This design was run with a modified .lib file in place of the original IHP SG13G2 PDK's. Gate delays, capacitances and power were changed (see the excerpt below), so these are not the results of the original IHP SG13G2. The PDK's .lef, .gds and wire RC files are unchanged.

**config.mk**
```make
export PLATFORM = ihp-sg13g2
export DESIGN_NAME = if_id_fetch_stage
export DESIGN_NICKNAME = d
export VERILOG_FILES = /design/src/rtl/if_id_fetch_stage.sv
export SDC_FILE = /design/constraint.sdc
export NUM_CORES = 1
export LEC_CHECK = 0
export ABC_AREA = 1
export BUFFER_PORTS_ARGS = -buffer_cell sg13g2_buf_2
export CAP_MARGIN = 20
export CORE_ASPECT_RATIO = 0.6
export CORE_UTILIZATION = 43
export DETAILED_ROUTE_END_ITERATION = 10
export GPL_ROUTABILITY_DRIVEN = 0
export GPL_TIMING_DRIVEN = 0
export LIB_FILES = /design/modified/sg13g2_stdcell_typ_1p20V_25C.lib
export PLACE_DENSITY_LB_ADDON = 0.08
export SETUP_SLACK_MARGIN = 0.4
export SYNTH_ARGS = -nofsm -noshare
export SYNTH_HDL_FRONTEND = slang
export SYNTH_SLANG_ARGS = --single-unit
```
**constraint.sdc**
```tcl
create_clock -name clk_i -period 1.8 [get_ports clk_i]
set_input_delay 0.27 -clock clk_i [delete_from_list [all_inputs] [get_ports clk_i]]
set_output_delay 0.27 -clock clk_i [all_outputs]
set_load 0.02 [all_outputs]
```
**src/rtl/if_id_fetch_stage.sv**
```systemverilog
// if_id_fetch_stage: fetch-side pipeline stage owning the PC and IF/ID register.
// Applies reset, mem freeze, branch flush and load-use hold in priority order.
//
// Ports:
//   clk_i             clock, all state updates on the rising edge
//   rst_i             synchronous active-high reset
//   pc_write_i        0 = hold PC (load-use)
//   stall_i           1 = hold IF/ID (load-use)
//   mem_stall_i       1 = freeze the whole stage (data-cache miss)
//   flush_i           1 = branch taken in ID, redirect and squash
//   branch_target_i   redirect PC, used when flush_i=1
//   instr_i           instruction memory data for pc_o
//   pc_o              current fetch PC
//   if_id_pc_o        PC of the instruction held in IF/ID
//   if_id_instr_o     instruction held in IF/ID
//   if_id_valid_o     1 = IF/ID holds a real instruction
//   hold_state_o      why the last edge held: 0 RUN, 1 LOAD_USE, 2 MEM, 3 FLUSH
//   stall_cycles_o    saturating count of LOAD_USE/MEM edges
//
// Optional feature macro: STALL_COUNT_EN
//   defined   -> stall_cycles_o is a saturating held-edge counter
//   undefined -> stall_cycles_o is tied to zero, no counter is built

module if_id_fetch_stage #(
    parameter logic [31:0] RESET_PC  = 32'h0000_0000,
    parameter logic [31:0] NOP_INSTR = 32'h0000_0000
) (
    input  logic        clk_i,
    input  logic        rst_i,
    input  logic        pc_write_i,
    input  logic        stall_i,
    input  logic        mem_stall_i,
    input  logic        flush_i,
    input  logic [31:0] branch_target_i,
    input  logic [31:0] instr_i,
    output logic [31:0] pc_o,
    output logic [31:0] if_id_pc_o,
    output logic [31:0] if_id_instr_o,
    output logic        if_id_valid_o,
    output logic [1:0]  hold_state_o,
    output logic [31:0] stall_cycles_o
);

    localparam logic [1:0] HS_RUN      = 2'd0;
    localparam logic [1:0] HS_LOAD_USE = 2'd1;
    localparam logic [1:0] HS_MEM      = 2'd2;
    localparam logic [1:0] HS_FLUSH    = 2'd3;

    typedef struct packed {
        logic [31:0] pc;
        logic [31:0] instr;
        logic        valid;
    } if_id_t;

    localparam if_id_t IF_ID_BUBBLE = '{
        pc:    32'h0,
        instr: NOP_INSTR,
        valid: 1'b0
    };

    logic [31:0] pc_q;
    logic [31:0] pc_d;
    if_id_t      if_id_q;
    if_id_t      if_id_d;
    logic [1:0]  hold_q;
    logic [1:0]  hold_d;

    // One-hot priority selects; each term masks every higher priority.
    logic sel_mem;
    logic sel_flush;
    logic sel_lu;
    logic sel_run;

    // Either half of the load-use pair alone forces a full hold so a
    // mismatched pair can never drop or duplicate an instruction.
    assign sel_mem   = mem_stall_i;
    assign sel_flush = !mem_stall_i && flush_i;
    assign sel_lu    = !mem_stall_i && !flush_i
                    && (stall_i || !pc_write_i);
    assign sel_run   = !mem_stall_i && !flush_i
                    && !stall_i && pc_write_i;

    always_comb begin
        pc_d    = pc_q;
        if_id_d = if_id_q;
        hold_d  = hold_q;
        unique case (1'b1)
            sel_mem: begin
                hold_d = HS_MEM;
            end
            sel_flush: begin
                pc_d    = branch_target_i;
                if_id_d = IF_ID_BUBBLE;
                hold_d  = HS_FLUSH;
            end
            sel_lu: begin
                hold_d = HS_LOAD_USE;
            end
            sel_run: begin
                pc_d    = pc_q + 32'd4;
                if_id_d = '{
                    pc:    pc_q,
                    instr: instr_i,
                    valid: 1'b1
                };
                hold_d  = HS_RUN;
            end
            default: begin
                hold_d = hold_q;
            end
        endcase
    end

    always_ff @(posedge clk_i) begin
        if (rst_i) begin
            pc_q    <= RESET_PC;
            if_id_q <= IF_ID_BUBBLE;
            hold_q  <= HS_RUN;
        end else begin
            pc_q    <= pc_d;
            if_id_q <= if_id_d;
            hold_q  <= hold_d;
        end
    end

    assign pc_o          = pc_q;
    assign if_id_pc_o    = if_id_q.pc;
    assign if_id_instr_o = if_id_q.instr;
    assign if_id_valid_o = if_id_q.valid;
    assign hold_state_o  = hold_q;

`ifdef STALL_COUNT_EN
    logic [31:0] stall_cnt_q;
    logic [31:0] stall_cnt_d;
    logic        stall_hit;

    // Flush edges are not stalls and are not counted.
    assign stall_hit = sel_mem || sel_lu;

    always_comb begin
        stall_cnt_d = stall_cnt_q;
        if (stall_hit && (stall_cnt_q != 32'hFFFF_FFFF)) begin
            stall_cnt_d = stall_cnt_q + 32'd1;
        end
    end

    always_ff @(posedge clk_i) begin
        if (rst_i) begin
            stall_cnt_q <= 32'h0;
        end else begin
            stall_cnt_q <= stall_cnt_d;
        end
    end

    assign stall_cycles_o = stall_cnt_q;
`else
    assign stall_cycles_o = 32'h0;
`endif

endmodule

```
**ihp-sg13g2_excerpts/config.mk**
```make
# Excerpt of ihp-sg13g2/config.mk
# The design's config.mk overrides what is set with ?=.
export DONT_USE_CELLS += \
sg13g2_lgcp_1 \
sg13g2_sighold \
sg13g2_slgcp_1 \
sg13g2_dfrbp_2
export IO_PLACER_V ?= Metal2
export IO_PLACER_H ?= Metal3
export MIN_ROUTING_LAYER    ?= Metal2
export MAX_ROUTING_LAYER    ?= Metal5
```
**ihp-sg13g2_excerpts/tech.lef**
```lef
# Excerpt of ihp-sg13g2/lef/sg13g2_tech.lef
LAYER Metal1
  TYPE ROUTING ;
  DIRECTION HORIZONTAL ;
  PITCH 0.42 ;
  WIDTH 0.16 ;
END Metal1
LAYER Metal2
  TYPE ROUTING ;
  DIRECTION VERTICAL ;
  PITCH 0.48 ;
  WIDTH 0.20 ;
END Metal2
LAYER Metal3
  TYPE ROUTING ;
  DIRECTION HORIZONTAL ;
  PITCH 0.42 ;
  WIDTH 0.20 ;
END Metal3
LAYER Metal4
  TYPE ROUTING ;
  DIRECTION VERTICAL ;
  PITCH 0.48 ;
  WIDTH 0.20 ;
END Metal4
LAYER Metal5
  TYPE ROUTING ;
  DIRECTION HORIZONTAL ;
  PITCH 0.42 ;
  WIDTH 0.20 ;
END Metal5
# Excerpt of ihp-sg13g2/lef/sg13g2_stdcell.lef
SITE CoreSite
  CLASS CORE ;
  SIZE 0.48 BY 3.78 ;
END CoreSite
```
**ihp-sg13g2_excerpts/setRC.tcl**
```tcl
# Excerpt of ihp-sg13g2/setRC.tcl
# Resistance in kohm and capacitance in pF, per um of wire. Final timing uses extracted values instead.
set_layer_rc -layer Metal2 -resistance 2.53519E-03 -capacitance 1.69121E-04
set_layer_rc -layer Metal3 -resistance 1.54329E-03 -capacitance 1.82832E-04
set_layer_rc -layer Metal4 -resistance 6.31424E-04 -capacitance 1.66454E-04
set_layer_rc -layer Metal5 -resistance 6.84051E-04 -capacitance 8.57431E-05
set_wire_rc -signal -resistance 2.07259E-03 -capacitance 1.73072E-04
set_wire_rc -clock -resistance 2.48603E-03 -capacitance 1.44812E-04
```
**ihp-sg13g2_excerpts/modified/cells.lib**
```liberty
/* Modified .lib (not the original IHP SG13G2 values) */
/* An excerpt, not the whole library; the values are the modified ones that the flow read. It holds,
   for a selection of cell families, the type with the most total area after synthesis of the first
   run. It also covers part of the worst setup path after synthesis of the first run. Some of that
   path's arcs have their delay table, with only the index points near the path's slews and loads.
   Where several tables fit an arc's edges, the slowest sets its delay; tables that set no delay on
   this path are left out. The other tables are samples, cut to their first index points. Other
   cells, attributes and tables are omitted. */
/* /design/modified/sg13g2_stdcell_typ_1p20V_25C.lib (modified) */
library (sg13g2_stdcell_typ_1p20V_25C) {
  delay_model : table_lookup;
  capacitive_load_unit (1,pf);
  leakage_power_unit : "1pW";
  time_unit : "1ns";
  voltage_unit : "1V";
  nom_voltage : 1.2;
  power_lut_template (POWER_7x7ds1) {
    variable_1 : input_transition_time;
    variable_2 : total_output_net_capacitance;
  }
  lu_table_template (TIMING_DELAY_7x7ds1) {
    variable_1 : input_net_transition;
    variable_2 : total_output_net_capacitance;
  }
  power_lut_template (passive_POWER_7x1ds1) {
    variable_1 : input_transition_time;
  }
  cell (sg13g2_a22oi_1) {
    area : 10.8486;
    cell_leakage_power : 126.367;
    pin (Y) {
      direction : "output";
      function : "!((A1*A2)+(B1*B2))";
      timing () {
        related_pin : "A1";
        timing_sense : negative_unate;
        timing_type : combinational;
        cell_rise (TIMING_DELAY_7x7ds1) {
          index_1 ("0.0186, 0.0966");
          index_2 ("0.001, 0.0234");
          values ( \
            "0.0421787, 0.144729", \
            "0.0639818, 0.170708" \
          );
        }
      }
      internal_power () {
        related_pin : "B2";
        rise_power (POWER_7x7ds1) {
          index_1 ("0.0186, 0.0966");
          index_2 ("0.001, 0.0234, 0.039");
          values ( \
            "0.00138032, 0.00151066, 0.00150436", \
            "0.00123906, 0.00139004, 0.00142227" \
          );
        }
      }
    }
    pin (A1) {
      direction : "input";
      capacitance : 0.00263807;
    }
    pin (A2) {
      direction : "input";
      capacitance : 0.00263134;
    }
    pin (B1) {
      direction : "input";
      capacitance : 0.00258219;
    }
    pin (B2) {
      direction : "input";
      capacitance : 0.00256308;
    }
  }
  cell (sg13g2_and2_1) {
    area : 9.072;
    cell_leakage_power : 185.774;
    pin (X) {
      direction : "output";
      function : "(A*B)";
      timing () {
        related_pin : "A";
        timing_sense : positive_unate;
        timing_type : combinational;
        cell_rise (TIMING_DELAY_7x7ds1) {
          index_1 ("0.0186, 0.0966, 0.174");
          index_2 ("0.001, 0.0234, 0.039");
          values ( \
            "0.0662975, 0.135082, 0.178785", \
            "0.0984872, 0.168245, 0.211872", \
            "0.119611, 0.190195, 0.234048" \
          );
        }
      }
    }
    pin (A) {
      direction : "input";
      capacitance : 0.00226288;
    }
    pin (B) {
      direction : "input";
      capacitance : 0.00225715;
    }
  }
  cell (sg13g2_buf_1) {
    area : 7.2576;
    cell_leakage_power : 108.111;
    pin (X) {
      direction : "output";
      function : "A";
      timing () {
        related_pin : "A";
        timing_sense : positive_unate;
        timing_type : combinational;
        cell_rise (TIMING_DELAY_7x7ds1) {
          index_1 ("0.0186, 0.0966");
          index_2 ("0.001, 0.0234, 0.039");
          values ( \
            "0.0362817, 0.08418, 0.11599", \
            "0.0605712, 0.108936, 0.140799" \
          );
        }
      }
    }
    pin (A) {
      direction : "input";
      capacitance : 0.00169754;
    }
  }
  cell (sg13g2_dfrbpq_1) {
    area : 48.9888;
    cell_leakage_power : 750.459;
    pin (Q) {
      direction : "output";
      function : "IQ";
      timing () {
        related_pin : "CLK";
        timing_sense : non_unate;
        timing_type : rising_edge;
        cell_rise (TIMING_DELAY_7x7ds1) {
          index_1 ("0.0186, 0.0966");
          index_2 ("0.001, 0.0234, 0.039");
          values ( \
            "0.134428, 0.190538, 0.22779", \
            "0.166739, 0.223344, 0.260695" \
          );
        }
      }
    }
    pin (CLK) {
      direction : "input";
      capacitance : 0.00288047;
      internal_power () {
        rise_power (passive_POWER_7x1ds1) {
          index_1 ("0.0186, 0.0966, 0.174");
          values ( \
            "0.00618621, 0.00596988, 0.00598466" \
          );
        }
      }
    }
    pin (D) {
      direction : "input";
      capacitance : 0.0014764;
    }
    pin (RESET_B) {
      direction : "input";
      capacitance : 0.00529013;
    }
    ff (IQ,IQN) {
      clear : "RESET_B'";
      clocked_on : "CLK";
      next_state : "D";
    }
  }
  cell (sg13g2_inv_1) {
    area : 5.4432;
    cell_leakage_power : 64.8933;
    pin (Y) {
      direction : "output";
      function : "!(A)";
      timing () {
        related_pin : "A";
        timing_sense : negative_unate;
        timing_type : combinational;
        cell_rise (TIMING_DELAY_7x7ds1) {
          index_1 ("0.0186, 0.0966");
          index_2 ("0.001, 0.0234");
          values ( \
            "0.0205647, 0.0848969", \
            "0.0398334, 0.127379" \
          );
        }
      }
    }
    pin (A) {
      direction : "input";
      capacitance : 0.00223661;
    }
  }
  cell (sg13g2_nand2_1) {
    area : 7.2576;
    cell_leakage_power : 84.4954;
    pin (Y) {
      direction : "output";
      function : "!(A*B)";
    }
    pin (A) {
      direction : "input";
      capacitance : 0.00210673;
    }
    pin (B) {
      direction : "input";
      capacitance : 0.00217403;
    }
  }
  cell (sg13g2_nand2_2) {
    area : 10.8864;
    pin (Y) {
      direction : "output";
      function : "!(A*B)";
      timing () {
        related_pin : "A";
        timing_sense : negative_unate;
        timing_type : combinational;
        cell_fall (TIMING_DELAY_7x7ds1) {
          index_1 ("0.0186, 0.0966, 0.174");
          index_2 ("0.001, 0.0468");
          values ( \
            "0.0274814, 0.127202", \
            "0.0481776, 0.168186", \
            "0.0598548, 0.203785" \
          );
        }
      }
    }
    pin (A) {
      direction : "input";
      capacitance : 0.00408188;
    }
    pin (B) {
      direction : "input";
      capacitance : 0.00417058;
    }
  }
  cell (sg13g2_nor2_1) {
    area : 7.2576;
    cell_leakage_power : 64.6803;
    pin (Y) {
      direction : "output";
      function : "!(A+B)";
      timing () {
        related_pin : "B";
        timing_sense : negative_unate;
        timing_type : combinational;
        cell_rise (TIMING_DELAY_7x7ds1) {
          index_1 ("0.0186, 0.0966, 0.174");
          index_2 ("0.001, 0.0234, 0.039");
          values ( \
            "0.0237473, 0.112482, 0.172845", \
            "0.0390733, 0.136136, 0.196565", \
            "0.0473517, 0.158421, 0.219712" \
          );
        }
      }
      internal_power () {
        related_pin : "B";
        rise_power (POWER_7x7ds1) {
          index_1 ("0.0186, 0.0966");
          index_2 ("0.001, 0.0234");
          values ( \
            "0.00126675, 0.00150368", \
            "0.00121944, 0.00136004" \
          );
        }
      }
    }
    pin (A) {
      direction : "input";
      capacitance : 0.00246295;
    }
    pin (B) {
      direction : "input";
      capacitance : 0.00236444;
    }
  }
  cell (sg13g2_o21ai_1) {
    area : 9.072;
    cell_leakage_power : 149.435;
    pin (Y) {
      direction : "output";
      function : "!((A1+A2)*B1)";
      timing () {
        related_pin : "A1";
        timing_sense : negative_unate;
        timing_type : combinational;
        cell_rise (TIMING_DELAY_7x7ds1) {
          index_1 ("0.0186, 0.0966");
          index_2 ("0.001, 0.0234");
          values ( \
            "0.0507995, 0.169957", \
            "0.0724647, 0.194584" \
          );
        }
      }
    }
    pin (A1) {
      direction : "input";
      capacitance : 0.00289953;
    }
    pin (A2) {
      direction : "input";
      capacitance : 0.00287292;
    }
    pin (B1) {
      direction : "input";
      capacitance : 0.00276028;
    }
  }
  cell (sg13g2_tiehi) {
    area : 7.2576;
    cell_leakage_power : 94.0671;
    pin (L_HI) {
      direction : "output";
      function : "1";
    }
  }
  cell (sg13g2_xnor2_1) {
    area : 14.5152;
    cell_leakage_power : 313.575;
    pin (Y) {
      direction : "output";
      function : "!(A^B)";
      timing () {
        related_pin : "B";
        timing_sense : positive_unate;
        timing_type : combinational;
        when : "A";
        cell_fall (TIMING_DELAY_7x7ds1) {
          index_1 ("0.0186, 0.0966, 0.174");
          index_2 ("0.001, 0.0234");
          values ( \
            "0.0611489, 0.138711", \
            "0.0883643, 0.167978", \
            "0.106036, 0.186633" \
          );
        }
      }
    }
    pin (A) {
      direction : "input";
      capacitance : 0.004385;
    }
    pin (B) {
      direction : "input";
      capacitance : 0.00396888;
    }
  }
}
```
Results with the modified .lib:
# [Word level (Yosys, flattened, before mapping)]
# Cells that the tools add are included.
[word_totals] in_bits=70 wordCells=21 out_inout_bits=131 regBits=99
[classes] reduce_logical=12 n_mux=3 n_addsub=1
[op_table] cell="$pmux 65 s2" count=1
[op_table] cell="$pmux 32 s2" count=1
[op_table] cell="$add 32x3->32 const B" count=1
[op_table] cell="$pmux 2 s4" count=1
[op_table] cell="$logic_and 1x1->1" count=5
[op_table] cell="$logic_not 1->1" count=4
[op_table] cell="$reduce_bool 4->1" count=1
[op_table] cell="$reduce_bool 2->1" count=1
[op_table] cell="$logic_or 1x1->1" count=1

# [Logic depth before layout (Yosys ltp)]
# Gate-level depths: netlist of the first run.
[logic_depth] ltp_word=5 ltp_mapped=17 mapped_depth_nobuf=17

# [Least setup slack after synthesis of the first run]
# No wires, ideal clock.
[synth_timing] path_kind="register to register" start="register pc_q[3], in the netlist pc_o[3]" end="register pc_q[29], in the netlist pc_o[29]" synth_period_minus_slack_ns=1.521 path_slack_ns=0.279 t_required_ns=1.701 setup_time_ns=0.099 arrival_time_ns=1.422 path_buffers=0 path_stages_with_launch=17 path_cell_list="dfrbpq_1 > nand2_2 > nor4_2 > nand2_2 > nor4_2 > nand2_2 > nor4_2 > nand2_2 > nor4_2 > nand2_2 > nor4_2 > nand2_2 > nor4_2 > nand2_2 > xnor2_1 > nor2_1 > nor2b_1"
[synth_between] elab_chain_len=2
[synth_lines] element="from (decl)" line="61" rtl="logic [31:0] pc_q;"
[synth_lines] element="from (signal assigned)" line="120" rtl="pc_q <= pc_d;"
[synth_lines] element="$add 32x3->32" line="100" rtl="pc_d = pc_q + 32'd4;"
[synth_lines] element="$pmux 32 s2" line="87" rtl="unique case (1'b1)"
# Every way passes these cells.
# A chain may end at the register's enable or synchronous reset.

# [Worst setup path in the final report of the first run]
[layout_timing] start="register pc_q[3], in the netlist pc_o[3]" end="register pc_q[6], in the netlist pc_o[6]"
# Same word-level chain as after synthesis.

# [Cells and area after synthesis of the first run, for the excerpt's cell types]
[synth_cell_usage] lib_cell="dfrbpq_1" count=99 area_um2=4849.9
[synth_cell_usage] lib_cell="nor2_1" count=123 area_um2=892.7
[synth_cell_usage] lib_cell="a22oi_1" count=59 area_um2=640.1
[synth_cell_usage] lib_cell="buf_1" count=65 area_um2=471.7
[synth_cell_usage] lib_cell="inv_1" count=44 area_um2=239.5
[synth_cell_usage] lib_cell="nand2_1" count=15 area_um2=108.9
[synth_cell_usage] lib_cell="nand2_2" count=7 area_um2=76.2
[synth_cell_usage] lib_cell="xnor2_1" count=5 area_um2=72.6
[synth_cell_usage] lib_cell="o21ai_1" count=7 area_um2=63.5
[synth_cell_usage] lib_cell="and2_1" count=3 area_um2=27.2
[synth_cell_usage] lib_cell="tiehi" count=1 area_um2=7.3
[synth_cell_usage] lib_cell="types not in the excerpt (16)" count=102 area_um2=1115.9
[synth_cell_usage] lib_cell="all cells" count=530 area_um2=8565.4

# [Slew, load and delay along the worst setup path after synthesis of the first run]
# No wires, ideal clock.
[synth_path_start] path_kind="register to register" launch_clock_arrival_ns=0.0000
[synth_arcs] lib_cell="dfrbpq_1" pins="CLK->Q" edge_in_out="rise->rise" input_slew_ns=0.0000 fanout=6 load_pF=0.0362 arc_delay_ns=0.2133
[synth_arcs] lib_cell="nand2_2" pins="B->Y" edge_in_out="rise->fall" input_slew_ns=0.1328 fanout=2 load_pF=0.0066 arc_delay_ns=0.0778
[synth_arcs] lib_cell="nor4_2" pins="D->Y" edge_in_out="fall->rise" input_slew_ns=0.0524 fanout=3 load_pF=0.0084 arc_delay_ns=0.0790
[synth_arcs] lib_cell="nand2_2" pins="A->Y" edge_in_out="rise->fall" input_slew_ns=0.0900 fanout=3 load_pF=0.0092 arc_delay_ns=0.0677
[synth_arcs] lib_cell="nor4_2" pins="D->Y" edge_in_out="fall->rise" input_slew_ns=0.0513 fanout=2 load_pF=0.0066 arc_delay_ns=0.0712
[synth_arcs] lib_cell="nand2_2" pins="A->Y" edge_in_out="rise->fall" input_slew_ns=0.0799 fanout=4 load_pF=0.0111 arc_delay_ns=0.0693
[synth_arcs] lib_cell="nor4_2" pins="D->Y" edge_in_out="fall->rise" input_slew_ns=0.0546 fanout=4 load_pF=0.0118 arc_delay_ns=0.0932
[synth_arcs] lib_cell="nand2_2" pins="A->Y" edge_in_out="rise->fall" input_slew_ns=0.1083 fanout=5 load_pF=0.0139 arc_delay_ns=0.0848
[synth_arcs] lib_cell="nor4_2" pins="D->Y" edge_in_out="fall->rise" input_slew_ns=0.0666 fanout=3 load_pF=0.0090 arc_delay_ns=0.0844
[synth_arcs] lib_cell="nand2_2" pins="A->Y" edge_in_out="rise->fall" input_slew_ns=0.0941 fanout=5 load_pF=0.0137 arc_delay_ns=0.0807
[synth_arcs] lib_cell="nor4_2" pins="D->Y" edge_in_out="fall->rise" input_slew_ns=0.0638 fanout=4 load_pF=0.0111 arc_delay_ns=0.0924
[synth_arcs] lib_cell="nand2_2" pins="A->Y" edge_in_out="rise->fall" input_slew_ns=0.1053 fanout=3 load_pF=0.0108 arc_delay_ns=0.0758
[synth_arcs] lib_cell="nor4_2" pins="D->Y" edge_in_out="fall->rise" input_slew_ns=0.0580 fanout=5 load_pF=0.0159 arc_delay_ns=0.1107
[synth_arcs] lib_cell="nand2_2" pins="A->Y" edge_in_out="rise->fall" input_slew_ns=0.1307 fanout=5 load_pF=0.0132 arc_delay_ns=0.0880
[synth_arcs] lib_cell="xnor2_1" pins="B->Y" edge_in_out="fall->fall" input_slew_ns=0.0681 fanout=1 load_pF=0.0023 arc_delay_ns=0.0830
[synth_arcs] lib_cell="nor2_1" pins="B->Y" edge_in_out="fall->rise" input_slew_ns=0.0376 fanout=1 load_pF=0.0024 arc_delay_ns=0.0333
[synth_arcs] lib_cell="nor2b_1" pins="A->Y" edge_in_out="rise->fall" input_slew_ns=0.0286 fanout=1 load_pF=0.0015 arc_delay_ns=0.0173
[synth_capture] arrival_time_ns=1.4219 t_required_ns=1.7008 path_slack_ns=0.2788

Results with the modified .lib:
==> results of run 1 <==
logic make-up (layout without fill, tap and decap cells):
group | count (synthesis) | after routing | synth area share, %
AO/OA/AOI/OAI | 112 | 112 | 14.1
XOR/XNOR | 5 | 5 | 0.847
buffers and inverters | 112 | 455 | 8.62
flip-flops | 99 | 99 | 56.6
other | 2 | 131 | 0.169
AND/OR/NAND/NOR | 200 | 200 | 19.7
registers in the layout, summed over array words and instances (netlist names):
signal         flops
if_id_pc_o        32
if_id_instr_o     32
pc_o              32
if_id_valid_o      1
hold_state_o       2
how the worst max path moves through the flow:
stage / from / endpoint / cells after the start
after floorplan: pc_o[3]$_SDFFE_PP0P_ / pc_o[29]$_SDFFE_PP0P_ / 16
after global placement: pc_o[4]$_SDFFE_PP0P_ / pc_o[29]$_SDFFE_PP0P_ / 16
after detailed placement: pc_o[4]$_SDFFE_PP0P_ / pc_o[29]$_SDFFE_PP0P_ / 16
after CTS: pc_o[2]$_SDFFE_PP0P_ / pc_o[29]$_SDFFE_PP0P_ / 17
after global routing: pc_o[3]$_SDFFE_PP0P_ / pc_o[6]$_SDFFE_PP0P_ / 33
final: pc_o[3]$_SDFFE_PP0P_ / pc_o[6]$_SDFFE_PP0P_ / 33
metrics by stage:
stage          cell area [um2]  hold WS, ps
3_5_place_dp             11300          235
4_1_cts                  13000          193
6_report                 13400          208
2_1_floorplan             9510          256
5_1_grt                  13400          193
3_3_place_gp             11000          233
cell type report:
| cell class | count | area share [%] |
|---|---|---|
| buffer | 66 | 3.58 |
| clock buffer | 30 | 6.98 |
| inverter | 46 | 2.03 |
| multi-input combinational | 317 | 23.8 |
| sequential | 99 | 36.2 |
| tie | 131 | 7.08 |
| timing repair buffer | 313 | 20.3 |
layout by cell type (no fill, tap or decap), drive strengths merged:
cell	netlist	routed
nand2b	1	1
a21oi	30	30
and4	1	1
o21ai	7	7
buf	66	409
nor2	123	123
a21o	2	2
tiehi	1	99
inv	46	46
nor4	17	17
and3	1	1
and2	3	3
dfrbpq	99	99
tielo	1	32
xnor2	5	5
nand2	22	22
nor2b	7	7
a22oi	59	59
nor3	22	22
nand3	3	3
a221oi	14	14
power breakdown:
part	total, mW	switching (mW)	internal (mW)
sequential	1.76	0.0405	1.72
combinational	0.397	0.293	0.104
clock	1.67	0.648	1.03
routing by layer:
metal / wire length, um / vias to the layer above
Metal5: 25 / -
Metal4: 1980 / 4
Metal3: 12500 / 303
Metal2: 14300 / 2482
Metal1: - / 2659
repair_timing:
item,CTS,global route
setup endpoints to repair,12,71
resized for setup,9,80
pin swaps,12,20
setup buffers,95,16
==> flow_metrics.py, run 1 <==
metrics = {
    "status": {
        "status": "finished with violations",
        "violations": "max-fanout violations, negative setup slack",
    },
    "die": {
        "dieArea_um2": 31400,
        "coreArea_um2": 19300,
        "die_y_um": 144,
        "die_w_um": 217,
        "fp-row-count": 28,
        "taps": 0,
        "initial_core_util_pct": 44.5,
        "ios": 201,
    },
    "pwr": {
        "power_density_nw_per_um2": 285,
        "p_leak_nw": 638,
        "ir_drop_mv": 7.05,
        "finalPower_mw": 3.83,
    },
    "route": {
        "drt_wl_total_um": 28800,
        "drc": 0,
        "ant_nets": 0,
        "drt-wirelength-per-cell_um": 28.7,
        "vias_per_cell": 5.44,
        "vias": 5448,
        "drt-initial-drc-count": 466,
        "drtPass1Iterations": 5,
    },
    "hold_path": {
        "hold_end": "hold_state_o[0]$_SDFF_PP0_",
        "min_path_type": "input port to register",
        "whs_path_depth": 2,
        "min-delay-start": "mem_stall_i",
    },
    "synth": {
        "synthCells": 530,
        "synth_largest_area_cell": "dfrbpq_1",
        "syn_area_per_cell_um2": 16.2,
        "netlist_area_um2": 8570,
        "ys_seq_area_share_pct": 56.6,
        "ys.flop_type": "dfrbpq_1",
        "netlist.area_leader.share_pct": 56.6,
        "synthDistinctLibCells": 27,
        "synth-seq-cells": 99,
        "synth.area.top_cells": "dfrbpq_1 57%, nor2_1 10%, a22oi_1 7.5%",
        "synth_common_cells": "123 x nor2_1, 99 x dfrbpq_1, 65 x buf_1",
        "synth_most_common_cell": "nor2_1",
        "ys_warn_count": 1,
    },
    "grt": {
        "top_usage_layer": "Metal2",
        "grt_max_degree": 17,
        "gr-total-overflow": 0,
        "metal4_usage_pct": 0.843,
        "grt_use_total_pct": 11.6,
        "grtUsagemetal2_pct": 28.1,
        "antenna_found_initial": 0,
        "grt_pass1_vias": 5411,
        "use_metal3_pct": 18.7,
        "grt_pass1_wl_um": 40800,
    },
    "timing": {
        "hold_violations": 0,
        "rsz0062_at_grt": "yes",
        "fmax_mhz": 510,
        "fin_setup_tns_ps": -560,
        "worstMarginPinSlew_ps": 222,
        "final.period_utilization_pct": 109,
        "maxSlewViolCount": 0,
        "setup_violations": 4,
        "finClkSkew_ps": 7.89,
        "setup_slack_ps": -159,
        "drv_fanout": 1,
        "max-slew-margin-rel_pct": 91.1,
        "min_period_ps": 1960,
    },
    "layout": {
        "n_fill_cell": 927,
        "ff_latch_area_um2": 4860,
        "fin_nets": 1061,
        "fin_util_pct": 69.8,
        "area_growth_pct": 56.8,
        "drive_gt1_share_pct": 30.0,
        "fin_cells": 1002,
        "multi_input_area_um2": 3200,
        "antenna_cells": 0,
    },
    "place": {
        "placed_cells": 861,
        "dp_slack_ps": -66.9,
        "portBuffers": 167,
        "hpwl_um": 20500,
    },
    "setup_path": {
        "crit_path_end_kind": "register",
        "cp_common_cell": "buf_1",
        "timing.rr.start": "pc_o[3]$_SDFFE_PP0P_",
        "required_ps": 1880,
        "path_max_fanout": 2,
        "ff2ff_setup_slack_ps": -160,
        "reg2reg_depth": 33,
        "crit_type": "register to register",
        "slowest_delay_ps": 160,
        "start_kind": "register",
        "crit_slowest_cell": "dfrbpq_2",
        "r2r-end": "pc_o[6]$_SDFFE_PP0P_",
        "crit_family": "buffers and inverters",
        "critPathBufInv": 29,
        "cp.arrival_ps": 2040,
    },
    "clock_network": {
        "cts_root_buf": "buf_8",
        "holdBufCountCts": 0,
        "ctsHtreeMaxLevel": 4,
        "clock-sinks": 99,
        "clock_latency_ps": 190,
        "path_clk_slew_ps": 20,
        "clock_path_buffers": 2,
        "cts_buffers": 17,
        "cts_tree": "done",
    },
    "flow_run": {
        "drv_cap": 0,
    },
}
(Power assumes the default switching activity.)
==> inputs of run 2 (changes only) <==
- CORE_UTILIZATION: 43 -> 50
- CTS_CLUSTER_DIAMETER: default -> 40
Results with the modified .lib:
==> flow_metrics.py, run 2 (synthesis gave the netlist of run 1 again) <==
metrics = {
    "status": {
        "status": "finished with violations",
        "violations": "max-fanout violations, negative setup slack",
    },
    "layout": {
        "mostFrequentLayoutCells": "211 x buf_2, 162 x buf_1, 107 x nor2_1",
        "fin_nets": 1063,
        "final_common_cell": "buf_2",
        "area_growth_pct": 58.2,
        "drive_gt1_share_pct": 31.8,
        "antenna_cells": 0,
    },
    "route": {
        "drt_wl_total_um": 29500,
        "drtPass1Iterations": 5,
        "vias": 5693,
        "vias_per_cell": 5.67,
        "drc": 0,
        "drt-initial-drc-count": 579,
        "ant_nets": 0,
        "drt-wirelength-per-cell_um": 29.4,
    },
    "clock_network": {
        "clock-sinks": 99,
        "path_clk_slew_ps": 20,
        "cts_root_buf": "buf_8",
        "cts_tree": "done",
        "ctsHtreeMaxLevel": 4,
        "holdBufCountCts": 0,
        "clock_path_buffers": 2,
        "cts_buffers": 17,
        "clock_latency_ps": 180,
    },
    "die": {
        "initial_core_util_pct": 51.7,
        "dieArea_um2": 27800,
        "coreArea_um2": 16600,
        "fp-row-count": 26,
        "ios": 201,
        "die_y_um": 136,
        "die_w_um": 204,
        "taps": 0,
    },
    "setup_path": {
        "reg2reg_depth": 25,
        "crit_type": "register to register",
        "r2r-end": "pc_o[17]$_SDFFE_PP0P_",
        "crit_family": "buffers and inverters",
        "path_max_fanout": 4,
        "ff2ff_setup_slack_ps": -60,
        "slowest_delay_ps": 160,
        "start_kind": "register",
        "crit_slowest_cell": "dfrbpq_2",
        "critPathBufInv": 15,
        "required_ps": 1870,
        "timing.rr.start": "pc_o[3]$_SDFFE_PP0P_",
        "cp.arrival_ps": 1930,
        "cp_common_cell": "buf_2",
        "crit_path_end_kind": "register",
    },
    "timing": {
        "min_period_ps": 1860,
        "whs_ps": 209,
        "setup_slack_ps": -64.4,
        "worstMarginPinSlew_ps": 210,
        "rsz0062_at_grt": "yes",
        "fmax_mhz": 536,
        "fin_setup_tns_ps": -170,
        "drv_fanout": 1,
        "maxSlewViolCount": 0,
        "finClkSkew_ps": 3.27,
        "max-slew-margin-rel_pct": 91.6,
        "hold_violations": 0,
        "final.period_utilization_pct": 104,
        "setup_violations": 6,
    },
    "hold_path": {
        "min_path_type": "input port to register",
        "whs_path_depth": 2,
        "hold_end": "hold_state_o[0]$_SDFF_PP0_",
        "min-delay-start": "mem_stall_i",
    },
    "place": {
        "portBuffers": 167,
        "dp_slack_ps": -86.8,
        "hpwl_um": 20300,
    },
    "pwr": {
        "finalPower_mw": 3.84,
        "power_density_nw_per_um2": 283,
        "p_leak_nw": 387,
        "ir_drop_mv": 10.8,
    },
    "grt": {
        "grt_use_total_pct": 13.5,
        "grt_pass1_wl_um": 41100,
        "gr-total-overflow": 0,
        "grt_pass1_vias": 5457,
        "grt_max_degree": 17,
        "antenna_found_initial": 0,
    },
    "flow_run": {
        "drv_cap": 0,
    },
}
run 2: cell count changes in the layout (fill, tap and decap cells not counted), moves of 2 or more:
| cell | before | now |
|---|---|---|
| a21oi_2 | 5 | 10 |
| buf_1 | 172 | 162 |
| buf_2 | 201 | 211 |
| a21oi_1 | 25 | 20 |
| nor3_2 | 7 | 9 |
| nor2_2 | 14 | 16 |
| nor2_1 | 109 | 107 |
| inv_2 | 6 | 4 |
| nor3_1 | 15 | 13 |
| inv_1 | 38 | 40 |
run 2: worst max-delay path by stage:
| stage | start | endpoint | slack [ps] | cells past startpoint |
|---|---|---|---|---|
| 3_5_place_dp | pc_o[2]$_SDFFE_PP0P_ | pc_o[29]$_SDFFE_PP0P_ | -90 | 16 |
| 4_1_cts | pc_o[2]$_SDFFE_PP0P_ | pc_o[31]$_SDFFE_PP0P_ | 220 | 19 |
| 2_1_floorplan | pc_o[3]$_SDFFE_PP0P_ | pc_o[29]$_SDFFE_PP0P_ | 330 | 16 |
| 3_3_place_gp | pc_o[2]$_SDFFE_PP0P_ | pc_o[29]$_SDFFE_PP0P_ | 40 | 16 |
| 6_report | pc_o[3]$_SDFFE_PP0P_ | pc_o[17]$_SDFFE_PP0P_ | -60 | 25 |
| 5_1_grt | pc_o[3]$_SDFFE_PP0P_ | pc_o[28]$_SDFFE_PP0P_ | -130 | 23 |
run 2: repair_timing:
action / CTS / global route
setup buffers: 94 / 19
endpoints found under the hold margin: 0 / 0
endpoints found under the setup margin: 11 / 63
resized for setup: 6 / 98
cloned: 0 / 0
pin swaps: 8 / 25
run 2: final cells by class:
type | count | area, um2
fillers | 617 | 3000
repair buffers | 315 | 2820
clock buffers | 30 | 938
plain buffers | 66 | 481
multi-input cells | 317 | 3240
flip-flops and latches | 99 | 4860
tie cells | 131 | 951
inverters | 46 | 269
run 2: stage by stage:
stage / util [%] / instances / cell area [um2]
6_report: 81.9 / 1004 / 13600
5_1_grt: 81.9 / 1004 / 13600
4_1_cts: 78.2 / 985 / 12900
3_5_place_dp: 68.1 / 861 / 11300
3_3_place_gp: 66.6 / 826 / 11000
2_1_floorplan: - / 659 / 9510
run 2: layer usage:
layer	up-vias	global-route usage, %	wire length [um]
Metal1	2668	-	-
Metal2	2587	33.5	13700
Metal3	417	20.6	12500
Metal4	21	1.77	3170
Metal5	-	0.0751	108
run 2: report_power, final:
part           switching, mW  total [mW]  internal, mW
Clock                  0.648        1.67          1.03
Sequential            0.0450        1.77          1.72
Combinational          0.297       0.401         0.104
==> inputs of run 3 (changes only) <==
- ABC_CLOCK_PERIOD_IN_PS: default -> 1800
- CORE_UTILIZATION: 50 -> 36
Results with the modified .lib:
==> flow_metrics.py, run 3 (synthesis gave the netlist of run 1 again) <==
metrics = {
    "die": {
        "fp-row-count": 31,
        "taps": 0,
        "die_w_um": 234,
        "coreArea_um2": 23300,
        "initial_core_util_pct": 36.8,
        "die_y_um": 154,
        "ios": 201,
        "dieArea_um2": 36200,
    },
    "pwr": {
        "comb_power_share_pct": 9.8,
        "intPower_mw": 2.85,
        "finalPower_mw": 3.81,
        "power_density_nw_per_um2": 293,
        "p_clk_share_pct": 44.0,
        "pwr-share-seq_pct": 46.2,
        "p_leak_nw": 1060,
        "ir_drop_mv": 5.49,
        "power_switching_uw": 958,
        "switching_share_pct": 25.2,
    },
    "clock_network": {
        "cts_tree": "done",
        "clock_latency_ps": 190,
        "path_clk_slew_ps": 20,
        "cts_buffers": 17,
        "clock-sinks": 99,
        "ctsHtreeMaxLevel": 4,
        "cts_root_buf": "buf_8",
        "clock_path_buffers": 2,
        "holdBufCountCts": 0,
    },
    "timing": {
        "setup_violations": 0,
        "fin_setup_tns_ps": 0,
        "final.period_utilization_pct": 90.8,
        "whs_ps": 194,
        "setup_slack_ps": 166,
        "maxSlewViolCount": 0,
        "min_period_ps": 1630,
        "fmax_mhz": 612,
        "rsz0062_at_grt": "yes",
        "finClkSkew_ps": 6.27,
        "hold_violations": 0,
        "drv_fanout": 1,
        "max-slew-margin-rel_pct": 92.0,
        "worstMarginPinSlew_ps": 201,
    },
    "setup_path": {
        "crit_path_end_kind": "register",
        "ff2ff_setup_slack_ps": 170,
        "start_kind": "register",
        "cp.arrival_ps": 1720,
        "crit_type": "register to register",
        "required_ps": 1880,
        "path_max_fanout": 3,
    },
    "grt": {
        "grt_pass1_vias": 5004,
        "gr-total-overflow": 0,
        "grt_max_degree": 17,
        "grt_use_total_pct": 9.25,
        "antenna_found_initial": 0,
        "grt_pass1_wl_um": 37300,
    },
    "route": {
        "drc": 0,
        "vias_per_cell": 5.05,
        "drt-wirelength-per-cell_um": 27.2,
        "drt-initial-drc-count": 237,
        "vias": 4831,
        "drt_wl_total_um": 26000,
        "ant_nets": 0,
        "drtPass1Iterations": 4,
    },
    "place": {
        "placed_cells": 861,
        "post_dp_cell_area_um2": 11300,
        "dp_slack_ps": -43.1,
        "hpwl_um": 20400,
        "portBuffers": 167,
    },
    "layout": {
        "final_common_cell": "buf_2",
        "mostFrequentLayoutCells": "183 x buf_2, 144 x buf_1, 117 x nor2_1",
        "fin_cells": 956,
        "area_growth_pct": 51.5,
        "drive_gt1_share_pct": 27.8,
        "antenna_cells": 0,
        "fin_area_um2": 13000,
        "fin_nets": 1015,
        "fin_util_pct": 55.7,
    },
    "hold_path": {
        "min_path_type": "input port to register",
    },
    "status": {
        "status": "finished with violations",
        "violations": "max-fanout violations",
    },
    "flow_run": {
        "drv_cap": 0,
    },
}
[run 3: cell types whose count changed in the layout (fill, tap and decap cells not counted), sizes merged]
| cell | previous run | this run |
|---|---|---|
| buf | 411 | 363 |
[run 3: per-layer routing]
layer / GRT usage (%) / vias up / part of all wire (%) / routed length, um
Metal5: 0 / - / 0.027 / 7
Metal2: 22.2 / 2143 / 52 / 13600
Metal3: 15.3 / 118 / 45 / 11700
Metal1: - / 2568 / - / -
Metal4: 0.195 / 2 / 2.9 / 759
[run 3: worst max-delay path: stages, from the launching register on]
cell and delay (ps):
dfrbpq_2 160, nand2_2 60, nor4_2 100, nand2_2 80, nor4_2 90, nand2_2 70, nor4_2 70, buf_2 70
buf_1 50, buf_2 50, buf_1 40, buf_2 50, buf_1 40, buf_1 50, buf_1 50, buf_1 50
buf_2 50, buf_8 40, buf_8 40, buf_8 40, buf_8 40, and4_1 130, a221oi_1 30, a21oi_1 60
[run 3: layout make-up]
class / instances / area (um2)
fillers: 1347 / 10300
tie cells: 131 / 951
repair buffers: 267 / 2370
plain buffers: 66 / 481
clock buffers: 30 / 938
multi-input cells: 317 / 3110
inverters: 46 / 274
flip-flops and latches: 99 / 4860
[run 3: power by group through the flow]
stage / clock network (mW) / registers (mW) / logic (mW)
CTS: 1.71 / 1.76 / 0.357
global route: 1.79 / 1.77 / 0.420
global placement: 0 / 1.77 / 0.331
detailed placement: 0 / 1.77 / 0.352
finish: 1.67 / 1.76 / 0.374
floorplan: 0 / 1.80 / 0.158
[run 3: repair_timing]
item                                    CTS  global route
setup buffers                            50            15
endpoints found under the setup margin   13            61
hold endpoints to repair                  0             0
pin swaps                                12            22
gates resized for setup                   8            44
[run 3: final timing paths]
kind | from | endpoint | cells after the start
setup / recovery | pc_o[2]$_SDFFE_PP0P_ | pc_o[16]$_SDFFE_PP0P_ | 23
hold / removal | mem_stall_i | hold_state_o[0]$_SDFF_PP0_ | 2
hold reg to reg | if_id_valid_o$_SDFFE_PP0P_ | if_id_valid_o$_SDFFE_PP0P_ | 2
setup reg to reg | pc_o[2]$_SDFFE_PP0P_ | pc_o[16]$_SDFFE_PP0P_ | 23
